File: src/rtl/ciphertext_fifo_pkg.sv
// rtl/ciphertext_fifo_pkg.sv - shared AES engine constants: buffer geometry and writer FSM encodings
package ciphertext_fifo_pkg;

    localparam int DEPTH       = 32;
    localparam int BLOCK_BYTES = 16;
    localparam int PTR_W       = 6;
    localparam int ADDR_W      = 5;
    localparam int CNT_W       = 4;
    localparam int DATA_W      = 8;

    typedef enum logic [1:0] {
        ST_IDLE = 2'd0,
        ST_FILL = 2'd1,
        ST_DROP = 2'd2
    } wr_state_e;

    // Committed occupancy; the wrap bit makes 32 distinguishable from 0.
    function automatic logic [PTR_W-1:0] occupancy(
        input logic [PTR_W-1:0] head,
        input logic [PTR_W-1:0] tail
    );
        return head - tail;
    endfunction

endpackage

File: src/rtl/ciphertext_fifo.sv
// rtl/ciphertext_fifo.sv - block-committing ciphertext FIFO: 16-byte blocks become readable only once complete
module ciphertext_fifo
    import ciphertext_fifo_pkg::*;
(
    input  logic       clk,
    input  logic       rst_,
    input  logic [7:0] data_in,
    input  logic       data_ok,
    input  logic       out_ready,
    input  logic       clear_flags,
    output logic [7:0] out_data,
    output logic       out_valid,
    output logic [1:0] blocks_ready,
    output logic       overflow,
    output logic       frag_err
);

    logic [DATA_W-1:0] r_mem [DEPTH];
    logic [PTR_W-1:0]  r_wr;
    logic [PTR_W-1:0]  r_rd;
    logic [PTR_W-1:0]  r_commit;
    wr_state_e         r_state;
    logic [CNT_W-1:0]  r_cnt;
    logic              r_overflow;
    logic              r_frag_err;

    logic [PTR_W-1:0]  w_used;
    logic [PTR_W:0]    w_free;
    logic              w_has_room;
    logic              w_last;
    logic              w_wr_en;
    logic              w_rd_fire;
    logic              w_set_ovf;
    logic              w_set_frag;

    // Free space is judged against commit, so bytes of a block still being
    // drained this cycle are counted as occupied until the edge.
    assign w_used     = occupancy(r_commit, r_rd);
    assign w_free     = (PTR_W+1)'(DEPTH) - {1'b0, w_used};
    assign w_has_room = (w_free >= (PTR_W+1)'(BLOCK_BYTES));
    assign w_last     = (r_cnt == CNT_W'(BLOCK_BYTES - 1));

    assign w_wr_en    = data_ok && (((r_state == ST_IDLE) && w_has_room) ||
                                    (r_state == ST_FILL));
    assign w_set_ovf  = data_ok && (r_state == ST_IDLE) && !w_has_room;
    assign w_set_frag = !data_ok && (r_state == ST_FILL);

    assign out_valid    = (r_rd != r_commit);
    assign w_rd_fire    = out_valid && out_ready;
    assign out_data     = out_valid ? r_mem[r_rd[ADDR_W-1:0]] : 8'h00;
    assign blocks_ready = 2'(({1'b0, w_used} + (PTR_W+1)'(BLOCK_BYTES - 1)) >> 4);
    assign overflow     = r_overflow;
    assign frag_err     = r_frag_err;

    always_ff @(posedge clk) begin
        if (w_wr_en) begin
            r_mem[r_wr[ADDR_W-1:0]] <= data_in;
        end
    end

    always_ff @(posedge clk or negedge rst_) begin
        if (!rst_) begin
            r_rd <= '0;
        end else if (w_rd_fire) begin
            r_rd <= r_rd + PTR_W'(1);
        end
    end

    always_ff @(posedge clk or negedge rst_) begin
        if (!rst_) begin
            r_state    <= ST_IDLE;
            r_cnt      <= '0;
            r_wr       <= '0;
            r_commit   <= '0;
            r_overflow <= 1'b0;
            r_frag_err <= 1'b0;
        end else begin
            r_overflow <= w_set_ovf  | (r_overflow & ~clear_flags);
            r_frag_err <= w_set_frag | (r_frag_err & ~clear_flags);
            case (r_state)
                ST_IDLE: begin
                    if (data_ok) begin
                        r_cnt <= CNT_W'(1);
                        if (w_has_room) begin
                            r_wr    <= r_wr + PTR_W'(1);
                            r_state <= ST_FILL;
                        end else begin
                            r_state <= ST_DROP;
                        end
                    end
                end
                ST_FILL: begin
                    if (data_ok) begin
                        r_wr  <= r_wr + PTR_W'(1);
                        r_cnt <= r_cnt + CNT_W'(1);
                        if (w_last) begin
                            r_commit <= r_wr + PTR_W'(1);
                            r_state  <= ST_IDLE;
                        end
                    end else begin
                        // Short block: roll the writer back so the fragment vanishes.
                        r_wr    <= r_commit;
                        r_cnt   <= '0;
                        r_state <= ST_IDLE;
                    end
                end
                ST_DROP: begin
                    if (data_ok && !w_last) begin
                        r_cnt <= r_cnt + CNT_W'(1);
                    end else begin
                        r_cnt   <= '0;
                        r_state <= ST_IDLE;
                    end
                end
                default: begin
                    r_cnt   <= '0;
                    r_state <= ST_IDLE;
                end
            endcase
        end
    end

endmodule

File: config.mk
export PLATFORM = ihp-sg13g2
export DESIGN_NAME = ciphertext_fifo
export DESIGN_NICKNAME = d
export VERILOG_FILES = /design/src/rtl/ciphertext_fifo_pkg.sv /design/src/rtl/ciphertext_fifo.sv
export SDC_FILE = /design/constraint.sdc
export NUM_CORES = 1
export LEC_CHECK = 0
export ABC_CLOCK_PERIOD_IN_PS = 1700
export BUFFER_PORTS_ARGS = -buffer_cell sg13g2_buf_1
export CAP_MARGIN = 30
export CORE_ASPECT_RATIO = 1.2
export CORE_MARGIN = 20
export CORE_UTILIZATION = 41
export CTS_CLUSTER_SIZE = 6
export DETAILED_ROUTE_END_ITERATION = 12
export HOLD_SLACK_MARGIN = 0.06
export PLACE_DENSITY = 0.59
export SKIP_LAST_GASP = 1
export SLEW_MARGIN = 0
export SYNTH_ARGS = -nofsm -noshare
export SYNTH_HDL_FRONTEND = slang
export SYNTH_SLANG_ARGS = --single-unit
File: constraint.sdc
create_clock -name clk -period 1.7 [get_ports clk]
set_clock_uncertainty 0.05 [all_clocks]
set_input_delay 0.085 -clock clk [delete_from_list [all_inputs] [get_ports clk]]
set_output_delay 0.085 -clock clk [all_outputs]
set_load 0.005 [all_outputs]
* After elaboration in Yosys (flattened, before gate mapping)
Memories as Yosys holds them, arrays and structs flattened.
Cells that the tools add are included.
Widths: inputs -> output; s select.
** Storage, ports and cells
- Input port bits :: 13
- Output and inout port bits :: 13
- Memory bits (writable) :: 256
- Register bits after elaboration :: 26
- Word-level logic and storage cells :: 61
- Memories :: 1
** Memories
- r_mem :: words 32, bits a word 8, read ports 1, clocked after memory_dff 0, wr ports 1, RTL line ciphertext_fifo.sv:18 : logic [DATA_W-1:0] r_mem [DEPTH];
** Operators by class
- Reductions and logical operators :: 16
- $lt $le $gt $ge :: 1
- Equality and inequality tests :: 8
- Multiplexer cells :: 17
- Bitwise logic cells :: 5
- Add/subtract/negate cells :: 6
** Operators with widths (number)
- $mux 6 :: 3
- $add 6x1->6 const B :: 2
- $mux 4 :: 3
- $pmux 4 s3 :: 1
- $pmux 6 s2 :: 1
- $mux 2 :: 5
- $reduce_and 3->1 :: 3
- $mux 8 :: 1
- $ge 7x5->1 const B :: 1
- $logic_and 1x1->1 :: 7
- $sub 6x6->7 const A :: 1
- $add 6x4->6 const B :: 1
- $ne 2x2->1 const B :: 3
- $ne 6x6->1 :: 1
- $pmux 2 s3 :: 1
- $sub 6x6->6 :: 1
- $add 4x1->4 const B :: 1
- $eq 4x4->1 const B :: 1
- $logic_not 1->1 :: 3
- $ne 3x3->1 const B :: 1
- $and 1x1->1 :: 2
- $eq 2x1->1 const B :: 1
- $eq 2x2->1 const B :: 1
- $logic_not 2->1 :: 1
- other kinds (5) :: 7

* Logic depth before layout (Yosys ltp)
Gate-level depths: netlist of run 1.
- Word-level depth :: 8
- Gate-level depth with buffers :: 14
- Gate-level depth less buffers :: 8

* Worst setup path after synthesis of run 1
Ideal clock, no wire load.
- Path kind :: reg2reg
- Start :: register r_rd[0]
- End :: memory r_mem[23][0]
- Stages on the path, launching flop included :: 15
- Path buffers :: 6
- Path slack :: -0.121 ns
- Arrival :: 1.649 ns
- Library setup time :: 0.122 ns
- Required time :: 1.528 ns
- Cells stage by stage :: dfrbpq_1 -> buf_8 -> nor2b_2 -> a221oi_1 -> buf_4 -> o21ai_1 -> and3_1 -> and2_1 -> buf_2 -> mux2_1 -> buf_8 -> buf_16 -> o21ai_1 -> buf_8 -> mux2_1
** On the way
- Longest elaborated chain between the ends :: 8
** RTL lines
- start, declared :: RTL line ciphertext_fifo.sv:20 : logic [PTR_W-1:0] r_rd;
- start signal, assigned :: RTL line ciphertext_fifo.sv:65 : r_rd <= r_rd + PTR_W'(1);
- $sub 6x6->6 :: RTL line ciphertext_fifo_pkg.sv:22 : return head - tail;
- $sub 6x6->7 :: RTL line ciphertext_fifo.sv:39 : assign w_free = (PTR_W+1)'(DEPTH) - {1'b0, w_used};
- $ge 7x5->1 :: RTL line ciphertext_fifo.sv:40 : assign w_has_room = (w_free >= (PTR_W+1)'(BLOCK_BYTES));
- $logic_and 1x1->1 :: RTL line ciphertext_fifo.sv:43 : assign w_wr_en = data_ok && (((r_state == ST_IDLE) && w_has_room) ||
- $logic_or 1x1->1 :: RTL line ciphertext_fifo.sv:43
- $logic_and 1x1->1 :: RTL line ciphertext_fifo.sv:43
- $mux 1 :: RTL line ciphertext_fifo.sv:56 : if (w_wr_en) begin
- $mux 1 (implied by the code) :: RTL line ciphertext_fifo.sv:57 : r_mem[r_wr[ADDR_W-1:0]] <= data_in;
- end, declared :: RTL line ciphertext_fifo.sv:18
Every way passes these cells.

* Worst setup path after layout of run 1
- Start :: register r_rd[1]
- End :: memory r_mem[0][3]
The elaborated chain is that of the path after synthesis.

==> flow_summary.json, run 1 <==
{
  "status": "finished, violations left",
  "violations": "negative setup slack",
  "setup_ws_ps": -252,
  "ant_nets": 0,
  "wl_metal2_um": 25400,
  "ir_drop_mv": 7.04,
  "gp_congestion": 0.472,
  "critPathKind": "flop to flop",
  "min_from": "data_in[4]",
  "drcViolationCount": 0,
  "die_w_um": 267,
  "place_ws_ps": -381,
  "cts_max_path_buffers": 3,
  "ctsRootBufferMaster": "buf_8",
  "power_mw": 29.4,
  "period_share_pct": 115,
  "routed-wl-metal3_um": 20000,
  "groute.usage.overall_pct": 7.31,
  "rsz0062_at_grt": "yes",
  "layout-drive-gt1-share_pct": 14.0,
  "grt_pass1_wl_um": 70100,
  "multi_input_area_sq_um": 10400,
  "layout_commonest_cell": "dfrbpq_1",
  "instances_no_fill": 1438,
  "yosysWarningCount": 1,
  "fmax_mhz": 512,
  "grt_pass1_vias": 9416,
  "die_area_sq_um": 83400,
  "place_inst": 1355,
  "hold_ws_ps": 83.4,
  "finalSetupViolations": 274,
  "powerDensity_nw_per_um2": 933,
  "yosysUniqueCellTypes": 35,
  "dr.first_iter.drc_count": 333,
  "nets": 1452,
  "worstPathMaxFanout": 8,
  "clk_pin_slew_ps": 20,
  "hpwl_um": 33200,
  "ff2ff_path_depth": 13,
  "worstPathArrival_ps": 2100,
  "cts_sinks": 282,
  "coreArea_sq_um": 60800,
  "cp-start-kind": "flop",
  "most-common-layout-cells": "277 x dfrbpq_1, 257 x mux2_1, 256 x tiehi",
  "n_antenna_cell": 0,
  "seq_area_frac_synth_pct": 54.5,
  "avgSynthCellArea_sq_um": 24.9,
  "cts_buffers": 56,
  "synth_seq_cells": 282,
  "wirelength_um": 45800,
  "dr_total_vias": 8588,
  "worst_hold_path.endpoint": "r_mem[10][4]",
  "hold_class": "input pin to flop",
  "r2r_start": "r_rd[1]",
  "r2r_slack_ps": -250,
  "drv_fanout": 0,
  "synth_area_sq_um": 25400,
  "start_util_pct": 41.7,
  "vias_per_cell": 5.97,
  "p_leak_nw": 2080,
  "io_buffers": 25,
  "synth-main-ff-cell": "dfrbpq_1",
  "pin_count": 26,
  "first_pass_iters": 4,
  "min_delay_path_depth": 2,
  "fin_crit_ps": 1950,
  "endpoint_kind": "flop",
  "hold_viol": 0,
  "grt_overflow": 0,
  "grt_max_degree": 9,
  "r2r_end": "r_mem[0][3]",
  "tightest_slew_ps": 291,
  "n_tap_cell": 0,
  "synthCells": 1020,
  "antenna_found_initial": 0,
  "dr_wl_metal4_um": 451,
  "rows": 71,
  "slew_headroom_pct": 88.4,
  "final_core_util_pct": 51.9,
  "wl_per_cell_um": 31.9,
  "worstPathRequired_ps": 1850,
  "die_h_um": 312,
  "slew_violations": 0,
  "syn_to_final_growth_pct": 24.4,
  "regArea_sq_um": 13800,
  "fill_cells": 3164,
  "cap_violations": 0,
  "insertion_delay_ps": 330,
  "cts_tree": "done",
  "htree_levels": 3
}
[cells in the mapped netlist, drive strengths merged, types with 8 or more instances]
master	number	area, sq um
or2	8	72.6
nand2	26	189
nor3	18	163
nand2b	12	114
mux2	258	4680
dfrbpq	282	13800
inv	8	43.5
buf	121	1260
xnor2	11	160
a21oi	18	163
nor2	62	454
o21ai	56	508
mux4	80	3050
nor2b	17	169
[area by class of cell]
cell class | count | share of cell area [%]
Sequential cell | 282 | 43.8
Multi-Input combinational cell | 608 | 32.8
Timing Repair Buffer | 227 | 9.70
Clock buffer | 57 | 7.57
Tie cell | 256 | 5.89
Inverter | 8 | 0.178
[worst max-delay path, stage by stage (launching register included)]
cell and delay, ps:
dfrbpq_2 180, buf_2 70, nor2b_2 110, a221oi_1 60, buf_2 120, o21ai_1 120
a21o_1 150, nand3_1 140, mux2_1 170, buf_8 110, buf_8 90, o21ai_1 150
buf_8 140, mux2_1 170
[registers in the layout, indices dropped and copies added, names as in the netlist]
signal    flops
frag_err      1
overflow      1
r_cnt         4
r_commit      6
r_mem       256
r_rd          6
r_state       2
r_wr          6
[cells by family (layout without fill, tap and decap cells)]
| group | Yosys count | after routing | synth area share [%] |
|---|---|---|---|
| other | 1 | 256 | 0.0286 |
| AND/OR/NAND/NOR | 168 | 168 | 5.63 |
| multiplexers | 338 | 338 | 30.5 |
| buffers and inverters | 129 | 292 | 5.16 |
| XOR/XNOR | 16 | 16 | 0.916 |
| AO/OA/AOI/OAI | 86 | 86 | 3.28 |
| flip-flops | 282 | 282 | 54.5 |
[worst max-delay path by stage]
stage,start,end,slack [ps],depth (start not counted)
after CTS,r_rd[0],out_data[0],-210,9
after global placement,r_rd[1],out_data[0],-410,9
final,r_rd[1],r_mem[0][3],-250,13
after detailed placement,r_rd[1],out_data[0],-380,9
after global routing,r_rd[1],r_mem[0][3],-410,13
after floorplan,r_rd[0],r_mem[23][0],-110,14
[metrics by stage]
stage / TNS, ps / area, sq um
6_report: -52650 / 31600
5_1_grt: -95580 / 31600
4_1_cts: -40110 / 31400
3_5_place_dp: -51680 / 28000
3_3_place_gp: -47310 / 28000
2_1_floorplan: -17540 / 27200
[power by group]
part | internal (mW) | total [mW] | switching, mW
clock network | 4.46 | 6.58 | 2.12
logic | 5.69 | 9.29 | 3.60
registers | 12.7 | 13.6 | 0.915
[routing by layer]
| layer | GRT usage, % | share of wire (%) |
|---|---|---|
| Metal3 | 11.6 | 44 |
| Metal2 | 18.3 | 55 |
| Metal4 | 0 | 0.98 |
| Metal5 | 0 | 0.024 |
[what timing repair did]
action                     CTS  global route
gates resized for setup    122            20
setup buffers               20             9
hold buffers                 8             0
hold endpoints to repair    25             0
setup endpoints to repair  276           282
pin swaps                   26            13
Note: power is estimated with default switching activity, not from simulation.
==> run 2: changes to the inputs <==
Settings changed: SKIP_LAST_GASP 1 to not set.
==> run 2 against run 1 <==
Compared with the run above:
- the flow still finishes with violations (negative setup slack)
- power rose by 0.96%
- non-clock buffer count rose by 6
- via count fell by 0.15%
- worst hold slack improved by 6.4 ps
- critical path depth did not move
- utilization rose by 0.37 points
- worst setup slack got worse by 15 ps
- sequential share of layout area fell by 0.31 points
- critical path type unchanged
- critical endpoint unchanged
- highest routed layer unchanged
==> flow_summary.json, run 2 (synthesis gave the netlist of run 1 again) <==
{
  "status": "finished, violations left",
  "violations": "negative setup slack",
  "worstPathArrival_ps": 2120,
  "p_leak_nw": 2070,
  "syn_to_final_growth_pct": 25.3,
  "regArea_sq_um": 13800,
  "post_dp_cell_area_sq_um": 28000,
  "layout_commonest_cell": "dfrbpq_1",
  "cts_buffers": 56,
  "drv_fanout": 0,
  "slew_headroom_pct": 88.4,
  "groute.usage.overall_pct": 7.31,
  "grt_max_degree": 9,
  "antenna_found_initial": 0,
  "layout-drive-gt1-share_pct": 14.2,
  "endpoint_kind": "flop",
  "cts_sinks": 282,
  "r2r_end": "r_mem[0][3]",
  "first_pass_iters": 4,
  "dr_total_vias": 8575,
  "critical_path.slowest_cell": "dfrbpq_2",
  "multi_input_area_sq_um": 10400,
  "die_area_sq_um": 83400,
  "ctsRootBufferMaster": "buf_8",
  "period_share_pct": 116,
  "pin_count": 26,
  "rows": 71,
  "ff2ff_path_depth": 13,
  "critPathKind": "flop to flop",
  "hold_viol": 0,
  "setup_ws_ps": -267,
  "dr.first_iter.drc_count": 331,
  "ir_drop_mv": 14.4,
  "hpwl_um": 33200,
  "die_h_um": 312,
  "die_w_um": 267,
  "most-common-layout-cells": "277 x dfrbpq_1, 257 x mux2_1, 256 x tiehi",
  "power_mw": 29.7,
  "r2r_start": "r_rd[1]",
  "clkPwrFrac_pct": 22.2,
  "n_tap_cell": 0,
  "grt_overflow": 0,
  "p_switching_mw": 6.69,
  "fin_crit_ps": 1970,
  "pwr-share-seq_pct": 45.7,
  "grt_pass1_vias": 9413,
  "cts_tree": "done",
  "cpPeakStageDelay_ps": 180,
  "cap_violations": 0,
  "tightest_slew_ps": 291,
  "largest_reg_flops": 256,
  "start_util_pct": 41.7,
  "r2r_slack_ps": -270,
  "coreArea_sq_um": 60800,
  "vias_per_cell": 5.94,
  "post-route-cell-area_sq_um": 31800,
  "wirelength_um": 46000,
  "finalSetupViolations": 276,
  "worstPathMaxFanout": 8,
  "min_delay_path_depth": 2,
  "cpMostUsedCell": "buf_8",
  "p_comb_share_pct": 32.2,
  "rsz0062_at_grt": "yes",
  "cts_max_path_buffers": 3,
  "cp-start-kind": "flop",
  "nets": 1458,
  "worstPathRequired_ps": 1850,
  "fmax_mhz": 508,
  "p_int_mw": 23.0,
  "io_buffers": 25,
  "n_antenna_cell": 0,
  "worst_hold_path.endpoint": "r_mem[10][4]",
  "insertion_delay_ps": 330,
  "fill_cells": 3148,
  "powerDensity_nw_per_um2": 935,
  "wl_per_cell_um": 31.8,
  "htree_levels": 3,
  "gp_congestion": 0.472,
  "clk_pin_slew_ps": 20,
  "slew_violations": 0,
  "grt_pass1_wl_um": 70100,
  "min_from": "data_in[4]",
  "crit_chain": "buf_2 -> nor2b_2 -> a221oi_1 -> buf_2 -> o21ai_1 -> a21o_1 -> nand3_1 -> mux2_1 -> buf_8 -> buf_8 -> o21ai_1 -> buf_8 -> mux2_1",
  "drcViolationCount": 0,
  "hold_class": "input pin to flop",
  "swShare_pct": 22.5,
  "ant_nets": 0
}
==> run 2: changes by cell type in the layout (fill, tap and decap cells not counted), sizes merged <==
| cell | previous run | this run |
|---|---|---|
| buf | 276 | 282 |
==> run 2: worst max-delay path: cells and delay by family, from the launching register on <==
family / cells / cell delay, ps
mux: 2 / 350
simple gates: 2 / 250
compound gates: 4 / 490
buf+inv: 5 / 530
flops: 1 / 180
==> run 2: layout make-up <==
| class | count | share of cell area [%] |
|---|---|---|
| repair buffers | 233 | 10.3 |
| clock buffers | 57 | 7.52 |
| multi-input cells | 608 | 32.6 |
| inverters | 8 | 0.177 |
| flip-flops and latches | 282 | 43.5 |
| tie cells | 256 | 5.85 |
==> run 2: metal layers <==
metal,vias up,GRT usage [%],wire (um)
Metal5,-,0,35
Metal4,3,0,270
Metal1,4583,-,-
Metal2,3927,18.4,25700
Metal3,62,11.6,20000
==> run 2: worst max-delay path by stage <==
stage	from	endpoint	slack, ps
after floorplan	r_rd[0]	r_mem[23][0]	-110
after global placement	r_rd[1]	out_data[0]	-410
after detailed placement	r_rd[1]	out_data[0]	-380
after CTS	r_rd[1]	out_data[0]	-190
after global routing	r_rd[1]	r_mem[1][3]	-410
final	r_rd[1]	r_mem[0][3]	-270
==> run 2: stage by stage <==
stage	util [%]	setup slack, ps	hold slack [ps]	instances	setup TNS, ps
finish	52.3	-267	89.8	1444	-57330
global route	52.3	-408	64.0	1444	-96340
CTS	51.7	-195	64.3	1436	-39830
detailed placement	46.1	-381	231	1355	-51680
global placement	46.1	-406	225	1355	-47310
floorplan	-	-114	132	1275	-17540
==> run 2: repair_timing <==
action,CTS,global route
hold endpoints to repair,25,0
gates resized for setup,124,38
endpoints found under the setup margin,276,282
hold buffers,8,0
pin swaps,27,14
setup buffers,20,16
==> run 2: power by group through the flow <==
stage | clock (mW) | sequential (mW) | combinational, mW
detailed placement | 0 | 13.7 | 8.08
floorplan | 0 | 13.3 | 6.31
CTS | 6.65 | 13.6 | 9.20
finish | 6.59 | 13.6 | 9.57
global route | 6.92 | 13.8 | 10.2
global placement | 0 | 13.6 | 8.03
==> run 3: changes to the inputs <==
Settings changed: ABC_AREA set to 1.
==> run 3 against run 2 <==
Compared with the run above:
- the flow still finishes with violations (negative setup slack)
- final cell count increased by 67%
- combinational power is 36% higher
- synthesized area up 10%
- flip-flop and latch count is the same
- critical endpoint is now out_data[2]
- largest cell class unchanged
- largest power group unchanged
==> flow_summary.json, run 3 <==
{
  "worstPathArrival_ps": 1780,
  "dr.first_iter.drc_count": 885,
  "n_antenna_cell": 0,
  "ctsRootBufferMaster": "buf_16",
  "synth_comb_area_leader": "simple AND/OR/NAND/NOR gates",
  "tightest_slew_ps": 415,
  "rsz0062_at_grt": "yes",
  "syn_to_final_growth_pct": 33.3,
  "cts_tree": "done",
  "die_h_um": 326,
  "n_tap_cell": 0,
  "endpoint_kind": "output pin",
  "dr_total_vias": 14600,
  "worstPathMaxFanout": 6,
  "synth_top_area_share_pct": 49.5,
  "htree_levels": 3,
  "p_switching_mw": 10.2,
  "grt_pass1_wl_um": 104000,
  "layout_commonest_cell": "nand2_2",
  "layout-drive-gt1-share_pct": 28.2,
  "io_buffers": 25,
  "status": "finished, violations left",
  "coreArea_sq_um": 66500,
  "wl_per_cell_um": 28.9,
  "finalSetupViolations": 264,
  "r2r_start": "r_rd[0]",
  "vias_per_cell": 6.07,
  "final_core_util_pct": 56.0,
  "powerDensity_nw_per_um2": 908,
  "violations": "negative setup slack",
  "ant_nets": 0,
  "grt_max_degree": 9,
  "swShare_pct": 30.1,
  "hpwl_um": 50700,
  "worstPathRequired_ps": 1560,
  "largest_reg_flops": 256,
  "synthTopCellsByCount": "562 x nand2_1, 282 x dfrbpq_1, 272 x nand4_1",
  "synthSimpleGateAreaFrac_pct": 36.4,
  "nets": 2419,
  "antenna_found_initial": 0,
  "instances_no_fill": 2405,
  "fill_cells": 3651,
  "setup_ws_ps": -216,
  "cp-start-kind": "flop",
  "yosys.area.top_type": "dfrbpq_1",
  "rows": 74,
  "cts_sinks": 282,
  "pwr-share-seq_pct": 40.3,
  "synth.most_common_cell": "nand2_1",
  "synthTopCellsByArea": "dfrbpq_1 49%, nand2_1 15%, nand4_1 11%, nand3_1 5.0%, buf_1 3.7%",
  "fin_crit_ps": 1920,
  "p_leak_nw": 2090,
  "cts_buffers": 56,
  "slew_headroom_pct": 83.4,
  "clk_pin_slew_ps": 20,
  "p_comb_share_pct": 38.5,
  "insertion_delay_ps": 280,
  "hold_viol": 0,
  "synth_mux_area_share_pct": 0.195,
  "gp_congestion": 0.478,
  "synth_compound_area_share_pct": 4.67,
  "pin_count": 26,
  "clkPwrFrac_pct": 21.2,
  "startpoint": "r_rd[0]",
  "synth-xor-area-share_pct": 0.676,
  "hold_class": "input pin to flop",
  "critPathKind": "flop to output pin",
  "groute.usage.overall_pct": 9.81,
  "grt_pass1_vias": 14500,
  "synth_area_sq_um": 27900,
  "fmax_mhz": 522,
  "drcViolationCount": 0,
  "period_share_pct": 113,
  "synth_seq_cells": 282,
  "wirelength_um": 69600,
  "yosysWarningCount": 1,
  "drv_fanout": 0,
  "avgSynthCellArea_sq_um": 15.0,
  "slew_violations": 0,
  "first_pass_iters": 5,
  "ir_drop_mv": 21.8,
  "die_w_um": 278,
  "start_util_pct": 42.0,
  "synthCells": 1864,
  "p_int_mw": 23.6,
  "most-common-layout-cells": "382 x nand2_2, 280 x dfrbpq_1, 272 x nand4_1",
  "seq_area_frac_synth_pct": 49.5,
  "die_area_sq_um": 90600,
  "min_from": "data_in[0]",
  "cap_violations": 0,
  "grt_overflow": 0,
  "synth-main-ff-cell": "dfrbpq_1",
  "hold_ws_ps": 80.2,
  "cts_max_path_buffers": 3,
  "place_inst": 2308,
  "yosysUniqueCellTypes": 32,
  "power_mw": 33.8
}
-- run 3: through the flow --
step / setup WS [ps] / setup TNS (ps) / instance area [sq um]
2_1_floorplan: 141 / 0 / 29800
3_3_place_gp: -116 / -17170 / 31700
3_5_place_dp: -444 / -33180 / 31700
4_1_cts: -174 / -28480 / 35900
5_1_grt: -351 / -65960 / 37200
6_report: -216 / -27410 / 37200
-- run 3: final cells by class --
cell class / instances / area [sq um] / area share (%)
sequential: 282 / 13800 / 37.1
tie: 256 / 1860 / 4.99
inverter: 46 / 270 / 0.727
timing repair buffer: 440 / 5600 / 15.1
clock buffer: 57 / 2590 / 6.95
multi-input combinational: 1324 / 13100 / 35.1
-- run 3: metal layers --
metal | global-route usage, % | wire [um] | up-vias
Metal1 | - | - | 7421
Metal4 | 0.366 | 3130 | 13
Metal5 | 0 | 85 | -
Metal3 | 15.3 | 29500 | 438
Metal2 | 24.5 | 36900 | 6738
-- run 3: critical path: stages, from the launching register on --
cell      delay [ps]
dfrbpq_2         190
buf_2             90
buf_8             90
buf_16            80
buf_8             70
mux2_1           160
a221oi_1         170
nor2_1            80
o21ai_1          110
buf_2            120
nand3_1           90
and3_1           140
buf_1            100
-- run 3: cell families after synthesis --
family,count (synthesis)
simple gates,1174
flops,282
buf+inv,257
compound gates,134
xor+xnor,13
mux,3
other cells,1
-- run 3: what timing repair did --
item                       CTS  global route
setup buffers               24            18
setup endpoints to repair  263           278
hold buffers                 3             0
hold endpoints to repair     5             0
resized for setup          265           278
pin swaps                   46            37
-- run 3: path summary, 6_finish.rpt --
check                              endpoint  slack, ps  cells past startpoint
worst max-delay path            out_data[2]       -220                     12
worst min-delay path            r_mem[8][0]         80                      3
worst max register to register  r_mem[5][1]       -160                     21
worst min register to register      r_rd[5]        230                      1
max in group asynchronous           r_wr[4]        760                      4
min in group asynchronous          frag_err        320                      2
-- run 3: power by group through the flow --
| stage | Clock (mW) | Sequential [mW] | Combinational [mW] |
|---|---|---|---|
| after global placement | 0 | 13.4 | 10.4 |
| final | 7.14 | 13.6 | 13.0 |
| after detailed placement | 0 | 13.4 | 10.5 |
| after floorplan | 0 | 13.1 | 6.45 |
| after CTS | 7.18 | 13.5 | 12.0 |
| after global routing | 7.43 | 13.8 | 14.0 |
